### src/rtl/bit_pattern_sequencer_if.sv
// Bus bundle between the pattern sequencer, its controller and its pattern RAM.
// The master side drives control, configuration and RAM read data; the slave is the sequencer.
interface bit_pattern_sequencer_if #(
    parameter int WIDTH = 16,
    parameter int AW    = 10
);
    logic             tick;
    logic             start;
    logic             stop;
    logic [AW:0]      depth;
    logic [15:0]      repeat_count;
    logic [AW-1:0]    mem_addr;
    logic [WIDTH-1:0] mem_data;
    logic [WIDTH-1:0] pattern_out;
    logic             running;
    logic             done;
    logic             overrun;

    modport master (
        output tick, start, stop, depth, repeat_count, mem_data,
        input  mem_addr, pattern_out, running, done, overrun
    );

    modport slave (
        input  tick, start, stop, depth, repeat_count, mem_data,
        output mem_addr, pattern_out, running, done, overrun
    );
endinterface

### src/rtl/bit_pattern_sequencer.sv
// Pattern playback engine: steps through a pattern RAM one word per tick,
// for a programmed number of passes or forever, using a one-word prefetch
// to hide the RAM read latency.
module bit_pattern_sequencer #(
    parameter int               WIDTH     = 16,
    parameter int               AW        = 10,
    parameter logic [WIDTH-1:0] IDLE_WORD = '0
) (
    input logic                    clk,
    input logic                    reset,
    bit_pattern_sequencer_if.slave bus
);

    typedef enum logic [1:0] {IDLE, PRIME, RUN} state_t;

    localparam logic [AW:0] DEPTH_MAX = {1'b1, {AW{1'b0}}};

    state_t           state_q;
    logic             prime_phase_q;
    logic [AW-1:0]    addr_q;
    logic [AW-1:0]    word_q;
    logic [AW:0]      depth_q;
    logic [15:0]      repeat_q;
    logic [15:0]      pass_q;
    logic [WIDTH-1:0] prefetch_q;
    logic [WIDTH-1:0] pattern_q;
    logic             pf_valid_q;
    logic             refill_q;
    logic             last_emitted_q;
    logic             running_q;
    logic             done_q;
    logic             overrun_q;

    logic [AW-1:0]    word_d;
    logic             is_last_word;
    logic             final_pass;
    logic             advance_addr;
    logic             start_ok;

    // Index bookkeeping: wrap point, final-pass detection and whether the RAM address should move on
    always_comb begin
        is_last_word = ({1'b0, word_q} == (depth_q - 1'b1));
        word_d       = is_last_word ? '0 : word_q + 1'b1;
        final_pass   = (repeat_q != 16'd0) && (pass_q == (repeat_q - 16'd1));
        advance_addr = !last_emitted_q && !(is_last_word && final_pass);
        start_ok     = bus.start && (bus.depth != '0) && (bus.depth <= DEPTH_MAX);
    end

    // Control FSM with all outputs registered; stop overrides everything but reset
    always_ff @(posedge clk) begin
        if (!reset) begin
            state_q        <= IDLE;
            prime_phase_q  <= 1'b0;
            addr_q         <= '0;
            word_q         <= '0;
            depth_q        <= '0;
            repeat_q       <= '0;
            pass_q         <= '0;
            prefetch_q     <= '0;
            pattern_q      <= IDLE_WORD;
            pf_valid_q     <= 1'b0;
            refill_q       <= 1'b0;
            last_emitted_q <= 1'b0;
            running_q      <= 1'b0;
            done_q         <= 1'b0;
            overrun_q      <= 1'b0;
        end else begin
            done_q <= 1'b0;
            if (bus.stop) begin
                state_q        <= IDLE;
                prime_phase_q  <= 1'b0;
                pattern_q      <= IDLE_WORD;
                running_q      <= 1'b0;
                pf_valid_q     <= 1'b0;
                refill_q       <= 1'b0;
                last_emitted_q <= 1'b0;
            end else begin
                unique case (state_q)
                    IDLE: begin
                        if (start_ok) begin
                            state_q        <= PRIME;
                            prime_phase_q  <= 1'b0;
                            depth_q        <= bus.depth;
                            repeat_q       <= bus.repeat_count;
                            addr_q         <= '0;
                            word_q         <= '0;
                            pass_q         <= '0;
                            pf_valid_q     <= 1'b0;
                            refill_q       <= 1'b0;
                            last_emitted_q <= 1'b0;
                            overrun_q      <= 1'b0;
                            running_q      <= 1'b1;
                        end
                    end
                    PRIME: begin
                        if (!prime_phase_q) begin
                            prime_phase_q <= 1'b1;
                        end else begin
                            prime_phase_q <= 1'b0;
                            prefetch_q    <= bus.mem_data;
                            pf_valid_q    <= 1'b1;
                            if (advance_addr) addr_q <= word_d;
                            state_q       <= RUN;
                        end
                    end
                    RUN: begin
                        if (refill_q) begin
                            refill_q   <= 1'b0;
                            prefetch_q <= bus.mem_data;
                            pf_valid_q <= 1'b1;
                            if (advance_addr) addr_q <= word_d;
                        end
                        if (bus.tick) begin
                            if (!pf_valid_q) begin
                                overrun_q <= 1'b1;
                            end else if (last_emitted_q) begin
                                state_q        <= IDLE;
                                pattern_q      <= IDLE_WORD;
                                done_q         <= 1'b1;
                                running_q      <= 1'b0;
                                pf_valid_q     <= 1'b0;
                                last_emitted_q <= 1'b0;
                            end else begin
                                pattern_q  <= prefetch_q;
                                pf_valid_q <= 1'b0;
                                refill_q   <= 1'b1;
                                word_q     <= word_d;
                                if (is_last_word) begin
                                    if (pass_q != 16'hFFFF) pass_q <= pass_q + 16'd1;
                                    if (final_pass) last_emitted_q <= 1'b1;
                                end
                            end
                        end
                    end
                    default: state_q <= IDLE;
                endcase
            end
        end
    end

    assign bus.mem_addr    = addr_q;
    assign bus.pattern_out = pattern_q;
    assign bus.running     = running_q;
    assign bus.done        = done_q;
    assign bus.overrun     = overrun_q;

endmodule

### src/flat_wrapper.sv
// flat-port wrapper written by rule: the top's interface ports become plain ports
module bit_pattern_sequencer_flat 
#(
    parameter int               WIDTH     = 16,
    parameter int               AW        = 10,
    parameter logic [WIDTH-1:0] IDLE_WORD = '0
)
  (clk, reset, bus_tick, bus_start, bus_stop, bus_depth, bus_repeat_count, bus_mem_data, bus_mem_addr, bus_pattern_out, bus_running, bus_done, bus_overrun);
  bit_pattern_sequencer_if #(.WIDTH(WIDTH), .AW(AW)) bus_i ();
  input logic clk;
  input logic reset;
  input wire logic [$bits(bus_i.tick)-1:0] bus_tick;
  input wire logic [$bits(bus_i.start)-1:0] bus_start;
  input wire logic [$bits(bus_i.stop)-1:0] bus_stop;
  input wire logic [$bits(bus_i.depth)-1:0] bus_depth;
  input wire logic [$bits(bus_i.repeat_count)-1:0] bus_repeat_count;
  input wire logic [$bits(bus_i.mem_data)-1:0] bus_mem_data;
  output wire logic [$bits(bus_i.mem_addr)-1:0] bus_mem_addr;
  output wire logic [$bits(bus_i.pattern_out)-1:0] bus_pattern_out;
  output wire logic [$bits(bus_i.running)-1:0] bus_running;
  output wire logic [$bits(bus_i.done)-1:0] bus_done;
  output wire logic [$bits(bus_i.overrun)-1:0] bus_overrun;
  assign bus_i.tick = bus_tick;
  assign bus_i.start = bus_start;
  assign bus_i.stop = bus_stop;
  assign bus_i.depth = bus_depth;
  assign bus_i.repeat_count = bus_repeat_count;
  assign bus_i.mem_data = bus_mem_data;
  assign bus_mem_addr = bus_i.mem_addr;
  assign bus_pattern_out = bus_i.pattern_out;
  assign bus_running = bus_i.running;
  assign bus_done = bus_i.done;
  assign bus_overrun = bus_i.overrun;
  bit_pattern_sequencer #(.WIDTH(WIDTH), .AW(AW), .IDLE_WORD(IDLE_WORD)) u_core (.clk(clk), .reset(reset), .bus(bus_i));
endmodule
### config.mk
export PLATFORM = asap7
export DESIGN_NAME = bit_pattern_sequencer_flat
export DESIGN_NICKNAME = d
export VERILOG_FILES = /design/src/rtl/bit_pattern_sequencer_if.sv /design/src/rtl/bit_pattern_sequencer.sv /design/src/flat_wrapper.sv
export SDC_FILE = /design/constraint.sdc
export NUM_CORES = 1
export LEC_CHECK = 0
export ABC_AREA = 1
export BUFFER_PORTS_ARGS = -buffer_cell BUFx4_ASAP7_75t_R
export CAP_MARGIN = 30
export CELL_PAD_IN_SITES_DETAIL_PLACEMENT = 0
export CELL_PAD_IN_SITES_GLOBAL_PLACEMENT = 1
export CORE_MARGIN = 1
export CORE_UTILIZATION = 43
export CORNER = WC
export CTS_CLUSTER_SIZE = 20
export DETAILED_ROUTE_END_ITERATION = 10
export GPL_ROUTABILITY_DRIVEN = 1
export GPL_TIMING_DRIVEN = 0
export PLACE_DENSITY_LB_ADDON = 0.08
export SKIP_CTS_REPAIR_TIMING = 1
export SLEW_MARGIN = 40
export SYNTH_ARGS = -nofsm -noshare
export SYNTH_HDL_FRONTEND = slang
export SYNTH_SLANG_ARGS = --single-unit
### constraint.sdc
# times in ps, capacitances in fF
create_clock -name clk -period 559 [get_ports clk]
set_input_delay 27.95 -clock clk [delete_from_list [all_inputs] [get_ports clk]]
set_output_delay 27.95 -clock clk [all_outputs]
set_load 0.5 [all_outputs]
==> impl_metrics.csv, run 1 <==
group,metric,value,unit
status,outcome,"finished with violations",
status,violated_checks,"setup timing",
synthesis,yosys_register_bits,104,
synthesis,syn-instance-count,888,
timing,timing.hold.ws,7.594,ps
critical_path,beginning_of_the_worst_register_to_register_path,"u_core.depth_q[0]",
clock_network,ctsRootBufferMaster,"BUFx4_ASAP7_75t_R",
clock_network,path_clk_slew,51,ps
hold_path,whs_endpoint,"u_core.prefetch_q[11]",
final_layout,post_route_cells_drive_above_1_share,42.55,%
power,ir_worst_vdd,0.001231,V
grt,via_count_of_the_first_global_routing_pass,6798,
grt,grt_remaining_overflow,0,
timing,worst_pin_slew,124.6,ps
floorplanning,fp-row-count,57,
timing,rsz0062_at_grt,"yes",
timing,finalCritPeriodShare,105.2,%
synthesis,mappedNetlistArea,104.9,um2
floorplanning,die_area,310.5,um2
clock_network,tritoncts.num_buffers,9,
final_layout,post_layout_nonfiller_instances,1214,
critical_path,worstPathMaxFanout,6,
timing,slew_headroom,61.07,%
critical_path,critical_path.reg2reg.endpoint,"u_core.pass_q[13]",
job,cap_viol_max_count,0,
placed_design,gp_routability_congestion,0.5614,
final_layout,layout.core_utilization,54.06,%
route,postRouteAntennaNets,0,
hold_path,min_from,"bus_mem_data[11]",
critical_path,setup.worst_path.start_class,"flip-flop",
final_layout,num-nets-final,1143,
clock_network,ctsLongestPathBuffers,2,
clock_network,clock_tree_from_tritoncts,"built",
placed_design,numPortBuffers,76,
synthesis,synthDistinctLibCells,32,
critical_path,timing.critical_path.to_type,"flip-flop",
route,m2_length,968,um
floorplanning,chipWidth,17.62,um
grt,grt_start_max_net_pins,21,
timing,timing.setup.tns,-650.5,ps
floorplanning,io_pins,77,
placed_design,dp_worst_setup_slack,-61.55,ps
placed_design,placed_instances,1078,
synthesis,synth_nets,936,
clock_network,tritoncts_num_sinks,104,
power,leakage_dissipation,1730,nW
floorplanning,floorplan.initialDensity,43.84,%
timing,slew_viol_final,0,
floorplanning,die_height,17.62,um
grt,global_route_wire_length_before_repair,3388,um
power,power.density_cell_area,3479,mW/mm2
route,drt-vias-per-instance,6.265,
final_layout,syn2layout_area_growth,23.32,%
synthesis,synth_sequential_area_ratio,28.90,%
route,firstDrtPassIters,4,
final_layout,num_antenna_cells,0,
hold_path,min_path_type,"in2reg",
route,wl_m4,78,um
clock_network,worst_skew_pair.late_latency,103,ps
route,wl_per_cell,1.851,um
critical_path,timing.setup.critical_path_class,"reg2reg",
synthesis,synth_warnings,1,
synthesis,synth.avg_cell_area,0.1182,um2
route,detailroute.via_count,7606,
timing,fmax,1.701,GHz
floorplanning,core_area,239.3,um2
hold_path,holdPathStages,3,
route,detail_route.drc_violations,0,
clock_network,cts-htree-levels,3,
critical_path,timing.reg2reg.worst_path_depth,15,
route,m3_wirelength,1145,um
timing,final.setup_skew,8.702,ps
timing,layout_setup_ws,-28.93,ps
placed_design,place_hpwl,1756,um
timing,final-setup-viol-count,30,
route,drt-initial-drc-count,88,
timing,final.min_clock_period,587.9,ps
critical_path,r2r_slack,-29,ps
critical_path,critPathArrivalTime,666,ps
route,drt_total_wl,2247,um
critical_path,crit_required,637,ps
grt,grt_usage,8.737,%
timing,finalHoldViolations,0,
-- cell usage after synthesis (all sizes together) --
cell / number / area share, %
NAND2: 129 / 11
INV: 124 / 5.2
DFFHQN: 104 / 29
NOR2: 97 / 8.4
AOI21: 60 / 6.7
OA21: 55 / 5.3
BUF: 53 / 4.1
AND2: 43 / 3.6
OAI21: 43 / 4.8
XOR2: 31 / 4.7
AND3: 24 / 2.0
NAND3: 22 / 3.4
OA211: 19 / 2.1
AO21: 18 / 1.5
XNOR2: 14 / 2.1
OAI22: 13 / 1.8
OR3: 12 / 1.0
NOR3: 11 / 1.7
AND4: 6 / 0.60
OR2: 4 / 0.33
AOI211: 2 / 0.33
OR4: 2 / 0.19
AND5: 1 / 0.11
AOI22: 1 / 0.14
-- sequential cells by signal, summed over array words and instances, names as in the netlist --
| signal | flops |
|---|---|
| u_core.bus.overrun | 1 |
| u_core.bus.running | 1 |
| u_core.prefetch_q | 16 |
| u_core.state_q | 2 |
| u_core.pass_q | 16 |
| u_core.pf_valid_q | 1 |
| u_core.prime_phase_q | 1 |
| u_core.last_emitted_q | 1 |
| u_core.bus.pattern_out | 16 |
| u_core.depth_q | 11 |
| u_core.bus.done | 1 |
| u_core.bus.mem_addr | 10 |
| u_core.word_q | 10 |
| u_core.refill_q | 1 |
| u_core.repeat_q | 16 |
-- final cells by class --
type	instances	area (um2)
tap	114	3.324
buffer	53	4.447
clock inverter	7	1.662
fill	1421	109.9
multi-input combinational	607	65.99
clock buffer	9	0.9185
timing repair buffer	196	17.15
inverter	124	5.584
sequential	104	30.33
-- worst max path at each step --
| stage | from | endpoint | cells after the start |
|---|---|---|---|
| after floorplan | u_core.depth_q[2] | u_core.bus.mem_addr[0] | 13 |
| after global placement | u_core.depth_q[2] | u_core.bus.mem_addr[9] | 13 |
| after detailed placement | u_core.depth_q[4] | u_core.bus.mem_addr[9] | 13 |
| after CTS | u_core.depth_q[4] | u_core.pass_q[11] | 13 |
| after global routing | u_core.depth_q[0] | u_core.pass_q[14] | 15 |
| final | u_core.depth_q[0] | u_core.pass_q[13] | 15 |
-- power by group --
| group | leakage (nW) | internal [mW] | switching (mW) |
|---|---|---|---|
| combinational | 1430 | 0.0772 | 0.0835 |
| clock | 29.7 | 0.0316 | 0.0705 |
| sequential | 268 | 0.181 | 0.00502 |
-- cell families after synthesis --
kind of cell,after synthesis,share of synthesized area (%)
AOI/OAI and AO/OA,211,22.69
xor gates and xnor gates,45,6.878
buffers and inverters,177,9.323
DFF,104,28.90
and+or+nand+nor,351,32.21
-- per-stage QoR --
stage	cell area, um2	power [mW]
finish	129.4	0.4501
global route	129.4	0.4659
CTS	118.7	0.4312
detailed placement	116.1	0.3341
global placement	116.1	0.3340
floorplan	105.0	0.3113
-- worst max-delay path: stages (launching register included) --
cell	delay, ps
DFFHQNx1_ASAP7_75t_R	89
BUFx12_ASAP7_75t_R	45
NAND2x2_ASAP7_75t_R	26
NOR2x2_ASAP7_75t_R	36
XOR2x2_ASAP7_75t_R	57
BUFx6f_ASAP7_75t_R	31
NOR2x2_ASAP7_75t_R	21
NOR2x1_ASAP7_75t_R	22
NAND2x1_ASAP7_75t_R	22
NOR3x1_ASAP7_75t_R	27
NAND2x2_ASAP7_75t_R	27
OAI21x1_ASAP7_75t_R	31
NAND2x2_ASAP7_75t_R	49
BUFx6f_ASAP7_75t_R	42
NAND2x1_ASAP7_75t_R	17
AOI21x1_ASAP7_75t_R	17
-- routing by layer --
metal | track usage, % | share of wire (%) | vias up
M7 | 0 | 0 | -
M1 | - | - | 3236
M6 | 0 | 0 | 0
M2 | 20.40 | 43 | 4089
M3 | 18.34 | 51 | 209
M5 | 1.971 | 2.4 | 0
M4 | 1.572 | 3.5 | 72
-- cell usage in the layout (no fill, tap or decap), types with 2 or more instances in the layout --
master and instances:
OR2x2_ASAP7_75t_R 4, AND2x2_ASAP7_75t_R 43, BUFx2_ASAP7_75t_R 143, DFFHQNx1_ASAP7_75t_R 104
NOR2x2_ASAP7_75t_R 11, BUFx3_ASAP7_75t_R 17, OAI22x1_ASAP7_75t_R 13, NOR3x1_ASAP7_75t_R 11
INVx1_ASAP7_75t_R 116, AND4x1_ASAP7_75t_R 5, NAND3x2_ASAP7_75t_R 2, NOR2x1_ASAP7_75t_R 86
OR4x1_ASAP7_75t_R 2, XNOR2x2_ASAP7_75t_R 14, AOI21x1_ASAP7_75t_R 60, AND3x2_ASAP7_75t_R 2
INVx3_ASAP7_75t_R 2, AO21x1_ASAP7_75t_R 18, OR3x1_ASAP7_75t_R 12, NAND3x1_ASAP7_75t_R 20
NAND2x1_ASAP7_75t_R 116, AOI211x1_ASAP7_75t_R 2, XOR2x2_ASAP7_75t_R 31, OAI21x1_ASAP7_75t_R 43
AND3x1_ASAP7_75t_R 22, BUFx4_ASAP7_75t_R 85, OA211x2_ASAP7_75t_R 19, OA21x2_ASAP7_75t_R 55
NAND2x2_ASAP7_75t_R 13, CKINVDCx5p33_ASAP7_75t_R 2, INVx2_ASAP7_75t_R 6, BUFx6f_ASAP7_75t_R 10
Power figures use the tool's default switching activity.
==> run 2, diff against run 1 <==
--- a/config.mk
+++ b/config.mk
@@ -5,13 +5,12 @@
 export SDC_FILE = /design/constraint.sdc
 export NUM_CORES = 1
 export LEC_CHECK = 0
-export ABC_AREA = 1
 export BUFFER_PORTS_ARGS = -buffer_cell BUFx4_ASAP7_75t_R
 export CAP_MARGIN = 30
 export CELL_PAD_IN_SITES_DETAIL_PLACEMENT = 0
 export CELL_PAD_IN_SITES_GLOBAL_PLACEMENT = 1
 export CORE_MARGIN = 1
-export CORE_UTILIZATION = 43
+export CORE_UTILIZATION = 42
 export CORNER = WC
 export CTS_CLUSTER_SIZE = 20
 export DETAILED_ROUTE_END_ITERATION = 10
==> impl_metrics.csv, run 2 <==
group,metric,value,unit
timing,layout_setup_ws,-41.06,ps
critical_path,critPathArrivalTime,677,ps
timing,slew_headroom,68.28,%
clock_network,tritoncts_num_sinks,104,
route,drt-initial-drc-count,111,
synthesis,most_instantiated_library_cell_after_synthesis,"DFFHQNx1_ASAP7_75t_R",
clock_network,tritoncts.num_buffers,9,
timing,worst_pin_slew,101.5,ps
floorplanning,chipWidth,16.45,um
timing,rsz0062_at_grt,"yes",
critical_path,timing.setup.critical_path_class,"reg2reg",
route,detail_route.drc_violations,0,
route,postRouteAntennaNets,0,
final_layout,n_fill_cell,1120,
final_layout,num-nets-final,889,
synthesis,synth.top_cell.area_share,34.60,%
timing,final.setup_skew,8.910,ps
floorplanning,floorplan.initialDensity,42.48,%
critical_path,worstPathMaxFanout,8,
grt,global_route_wire_length_before_repair,2869,um
clock_network,cts-htree-levels,3,
clock_network,clock_tree_from_tritoncts,"built",
synthesis,synth_largest_area_cell,"DFFHQNx1_ASAP7_75t_R",
route,m3_wirelength,889,um
critical_path,timing.critical_path.to_type,"flip-flop",
timing,fmax,1.667,GHz
floorplanning,die_height,16.45,um
synthesis,synth_warnings,1,
grt,grt_start_max_net_pins,18,
placed_design,gp_routability_congestion,0.5403,
critical_path,setup.worst_path.start_class,"flip-flop",
route,m2_length,775,um
grt,grt_remaining_overflow,0,
status,outcome,"finished with violations",
synthesis,synth.avg_cell_area,0.1214,um2
status,violated_checks,"setup timing",
hold_path,min_path_type,"in2reg",
power,post-layout-total-power,0.3414,mW
route,wl_per_cell,1.933,um
clock_network,worst_skew_pair.late_latency,100,ps
timing,slew_viol_final,0,
synthesis,synth_nets,770,
route,detailroute.via_count,6422,
floorplanning,die_area,270.5,um2
placed_design,numPortBuffers,76,
synthesis,syn-instance-count,722,
timing,final-setup-viol-count,23,
job,cap_viol_max_count,0,
route,wl_m4,128,um
power,power.density_cell_area,3286,mW/mm2
timing,finalCritPeriodShare,107.3,%
grt,via_count_of_the_first_global_routing_pass,5949,
clock_network,path_clk_slew,48,ps
synthesis,yosys-top-cells-count,"DFFHQNx1_ASAP7_75t_R, INVx1_ASAP7_75t_R, BUFx2_ASAP7_75t_R",
route,drt-vias-per-instance,6.746,
route,drt_total_wl,1840,um
critical_path,crit_required,636,ps
synthesis,synthDistinctLibCells,38,
power,leakage_dissipation,1545,nW
floorplanning,io_pins,77,
synthesis,synth_sequential_area_ratio,34.60,%
placed_design,placed_instances,904,
route,firstDrtPassIters,4,
final_layout,most_common_library_cell_in_the_layout_ignoring_fill_and_taps,"BUFx2_ASAP7_75t_R",
placed_design,place_hpwl,1398,um
final_layout,final_cell_mix,"BUFx2_ASAP7_75t_R, DFFHQNx1_ASAP7_75t_R, BUFx4_ASAP7_75t_R",
synthesis,async_reset_ff_share,0,%
floorplanning,fp-row-count,53,
critical_path,r2r_slack,-41,ps
synthesis,yosys_register_bits,104,
clock_network,ctsLongestPathBuffers,2,
synthesis,dominantRegCellSynth,"DFFHQNx1_ASAP7_75t_R",
synthesis,synth_area_leaders,"DFFHQNx1_ASAP7_75t_R, OA211x2_ASAP7_75t_R, BUFx2_ASAP7_75t_R",
final_layout,num_antenna_cells,0,
final_layout,post_layout_nonfiller_instances,952,
timing,final.min_clock_period,600.1,ps
floorplanning,core_area,206.3,um2
power,ir_worst_vdd,0.001383,V
final_layout,post_route_cells_drive_above_1_share,47.16,%
clock_network,ctsRootBufferMaster,"BUFx4_ASAP7_75t_R",
synthesis,mappedNetlistArea,87.66,um2
timing,finalHoldViolations,0,
grt,grt_usage,8.225,%
final_layout,syn2layout_area_growth,18.53,%
-- run 2: power by group --
group          switching [mW]  internal [mW]  leakage, nW
clock network          0.0608         0.0421         32.5
logic                  0.0252         0.0330         1250
registers             0.00326          0.176          265
total                  0.0892          0.251         1540
-- run 2: kinds of logic after synthesis --
logic type	Yosys count	share of synthesized area, %
XOR/XNOR	37	6.770
flip-flops	104	34.60
AO/OA/AOI/OAI	164	20.34
buffers and inverters	165	10.94
AND/OR/NAND/NOR	252	27.35
-- run 2: cell type report --
type	instances	area, um2	area share (%)
Buffer	81	6.094	5.866
Clock buffer	11	1.429	1.375
Clock inverter	5	0.6415	0.6175
Inverter	84	3.689	3.550
Multi-Input combinational cell	453	48.38	46.56
Sequential cell	104	30.33	29.19
Tap cell	106	3.091	2.975
Timing Repair Buffer	108	10.25	9.865
-- run 2: worst max-delay path, stage by stage (launching register included) --
cell	delay (ps)
DFFHQNx1_ASAP7_75t_R	109
OR4x2_ASAP7_75t_R	80
OR5x2_ASAP7_75t_R	90
OR4x1_ASAP7_75t_R	71
OR4x1_ASAP7_75t_R	58
AND4x2_ASAP7_75t_R	41
NAND2x2_ASAP7_75t_R	39
OR3x1_ASAP7_75t_R	39
AND4x2_ASAP7_75t_R	51
-- run 2: metrics by stage --
step	area, um2	TNS (ps)	setup WS, ps	hold slack (ps)	util, %
final	103.9	-703.7	-41.06	9.699	50.36
after global routing	103.9	-1116	-55.94	0.3330	50.36
after CTS	100.6	-1780	-92.58	-0.2570	48.77
after detailed placement	98.55	-1852	-85.08	95.54	47.76
after global placement	98.55	-1819	-84.99	95.82	47.76
after floorplan	87.70	-377.6	-44.02	66.05	-
-- run 2: routing by layer --
layer	global-route usage [%]	vias up	part of all wire (%)
M1	-	2662	-
M6	0	0	0
M2	19.25	3441	42
M3	16.60	270	48
M5	1.556	2	2.5
M4	2.619	47	7.0
M7	0	-	0
-- run 2: path summary, 6_finish.rpt --
path	startpoint	end	cells past startpoint
setup reg to reg	u_core.pass_q[0]	u_core.pass_q[14]	8
setup / recovery	u_core.pass_q[0]	u_core.pass_q[14]	8
hold reg to reg	u_core.pass_q[15]	u_core.pass_q[15]	1
hold / removal	bus_mem_data[9]	u_core.prefetch_q[9]	3
==> run 3, diff against run 2 <==
--- a/config.mk
+++ b/config.mk
@@ -5,12 +5,12 @@
 export SDC_FILE = /design/constraint.sdc
 export NUM_CORES = 1
 export LEC_CHECK = 0
-export BUFFER_PORTS_ARGS = -buffer_cell BUFx4_ASAP7_75t_R
+export BUFFER_PORTS_ARGS = -buffer_cell BUFx2_ASAP7_75t_R
 export CAP_MARGIN = 30
 export CELL_PAD_IN_SITES_DETAIL_PLACEMENT = 0
 export CELL_PAD_IN_SITES_GLOBAL_PLACEMENT = 1
 export CORE_MARGIN = 1
-export CORE_UTILIZATION = 42
+export CORE_UTILIZATION = 25
 export CORNER = WC
 export CTS_CLUSTER_SIZE = 20
 export DETAILED_ROUTE_END_ITERATION = 10
@@ -18,6 +18,7 @@
 export GPL_TIMING_DRIVEN = 0
 export PLACE_DENSITY_LB_ADDON = 0.08
 export SKIP_CTS_REPAIR_TIMING = 1
+export SKIP_LAST_GASP = 1
 export SLEW_MARGIN = 40
 export SYNTH_ARGS = -nofsm -noshare
 export SYNTH_HDL_FRONTEND = slang
==> impl_metrics.csv, run 3 (synthesis results as in run 2) <==
group,metric,value,unit
timing,timing.setup.tns,-1025,ps
floorplanning,chipWidth,20.72,um
final_layout,post_layout_nonfiller_instances,1023,
timing,fmax,1.617,GHz
route,drt-initial-drc-count,171,
clock_network,tritoncts.num_buffers,9,
final_layout,syn2layout_area_growth,20.51,%
power,p_comb_share,17.9,%
power,p_sw_share,28.15,%
timing,finalHoldViolations,0,
final_layout,post_route_cells_drive_above_1_share,49.49,%
grt,grt_usage,5.991,%
floorplanning,fp-row-count,69,
timing,layout_setup_ws,-59.36,ps
placed_design,placed_instances,936,
placed_design,dp_worst_setup_slack,-96.75,ps
timing,final-setup-viol-count,26,
timing,worst_pin_slew,103.5,ps
hold_path,min_from,"bus_stop",
final_layout,final_cell_mix,"BUFx2_ASAP7_75t_R, DFFHQNx1_ASAP7_75t_R, INVx1_ASAP7_75t_R",
clock_network,clock_tree_from_tritoncts,"built",
status,outcome,"finished with violations",
placed_design,gp_routability_congestion,0.5346,
power,power_frac_seq,52.2,%
grt,global_route_wire_length_before_repair,3224,um
clock_network,ctsRootBufferMaster,"BUFx4_ASAP7_75t_R",
critical_path,setup.worst_path.start_class,"flip-flop",
route,postRouteAntennaNets,0,
floorplanning,core_area,348.1,um2
timing,rsz0062_at_grt,"yes",
final_layout,num_antenna_cells,0,
power,power_frac_clock,29.9,%
critical_path,worstPathMaxFanout,8,
critical_path,critPathArrivalTime,705,ps
critical_path,beginning_of_the_worst_register_to_register_path,"u_core.pass_q[0]",
final_layout,most_common_library_cell_in_the_layout_ignoring_fill_and_taps,"BUFx2_ASAP7_75t_R",
floorplanning,die_area,429.5,um2
clock_network,path_clk_slew,53,ps
clock_network,ctsLongestPathBuffers,2,
final_layout,layout.core_utilization,30.35,%
route,detail_route.drc_violations,0,
floorplanning,floorplan.initialDensity,25.18,%
route,wl_per_cell,2.105,um
job,cap_viol_max_count,0,
timing,final.setup_skew,10.04,ps
timing,finalCritPeriodShare,110.6,%
power,post-layout-total-power,0.3437,mW
floorplanning,die_height,20.72,um
timing,slew_headroom,67.65,%
power,p_switching,0.09674,mW
hold_path,min_path_type,"in2reg",
route,drt-vias-per-instance,6.446,
route,detailroute.via_count,6594,
route,drt_total_wl,2153,um
grt,grt_remaining_overflow,0,
power,leakage_dissipation,1491,nW
timing,slew_viol_final,0,
critical_path,crit_required,645,ps
route,firstDrtPassIters,3,
power,ir_worst_vdd,0.0008805,V
clock_network,tritoncts_num_sinks,104,
critical_path,timing.critical_path.to_type,"flip-flop",
power,intPower,0.2455,mW
status,violated_checks,"setup timing",
clock_network,worst_skew_pair.late_latency,107,ps
placed_design,place_hpwl,1629,um
grt,via_count_of_the_first_global_routing_pass,5905,
final_layout,num-nets-final,928,
clock_network,cts-htree-levels,3,
critical_path,critPathLaunch,"u_core.pass_q[0]",
placed_design,numPortBuffers,76,
power,power.density_cell_area,3254,mW/mm2
timing,final.min_clock_period,618.4,ps
grt,grt_start_max_net_pins,19,
critical_path,timing.setup.critical_path_class,"reg2reg",
floorplanning,io_pins,77,
==> run 3: area by class of cell <==
cell class,count,area [um2]
inverter,84,3.689
fill,1708,242.5
sequential,104,30.33
multi-input combinational,454,48.41
clock inverter,5,0.9914
tap,138,4.024
buffer,81,6.124
clock buffer,11,1.196
timing repair buffer,146,10.88
==> run 3: per-stage QoR <==
stage | hold WS [ps] | area, um2
5_1_grt | 4.166 | 105.6
6_report | 11.52 | 105.6
3_3_place_gp | 96.87 | 97.26
3_5_place_dp | 95.43 | 97.26
2_1_floorplan | 66.05 | 87.70
4_1_cts | -17.17 | 99.45
==> run 3: metal layers <==
| layer | GRT usage [%] | wire length (um) |
|---|---|---|
| M2 | 14.24 | 987 |
| M3 | 11.58 | 1013 |
| M4 | 1.579 | 102 |
| M5 | 1.824 | 49 |
| M6 | 0 | 0 |
| M7 | 0 | 0 |
==> run 3: worst paths after layout <==
check | end | slack, ps | cells past startpoint
max | u_core.pass_q[7] | -59 | 8
min | u_core.bus.done | 12 | 4
max reg2reg | u_core.pass_q[7] | -59 | 8
min reg2reg | u_core.pass_q[15] | 96 | 1
==> run 3: critical path, cell delays in order (launching register included) <==
cell and delay, ps:
DFFHQNx1_ASAP7_75t_R 115, OR4x2_ASAP7_75t_R 93, OR5x2_ASAP7_75t_R 90, OR4x1_ASAP7_75t_R 67, OR4x1_ASAP7_75t_R 59, AND4x2_ASAP7_75t_R 42
NAND2x2_ASAP7_75t_R 37, AND3x4_ASAP7_75t_R 58, AO21x2_ASAP7_75t_R 36
==> run 3: power by group through the flow <==
stage,clock network [mW],registers [mW],logic [mW]
floorplan,0,0.186,0.0436
global placement,0,0.187,0.0545
detailed placement,0,0.187,0.0547
CTS,0.106,0.180,0.0549
global route,0.112,0.180,0.0650
finish,0.103,0.179,0.0616
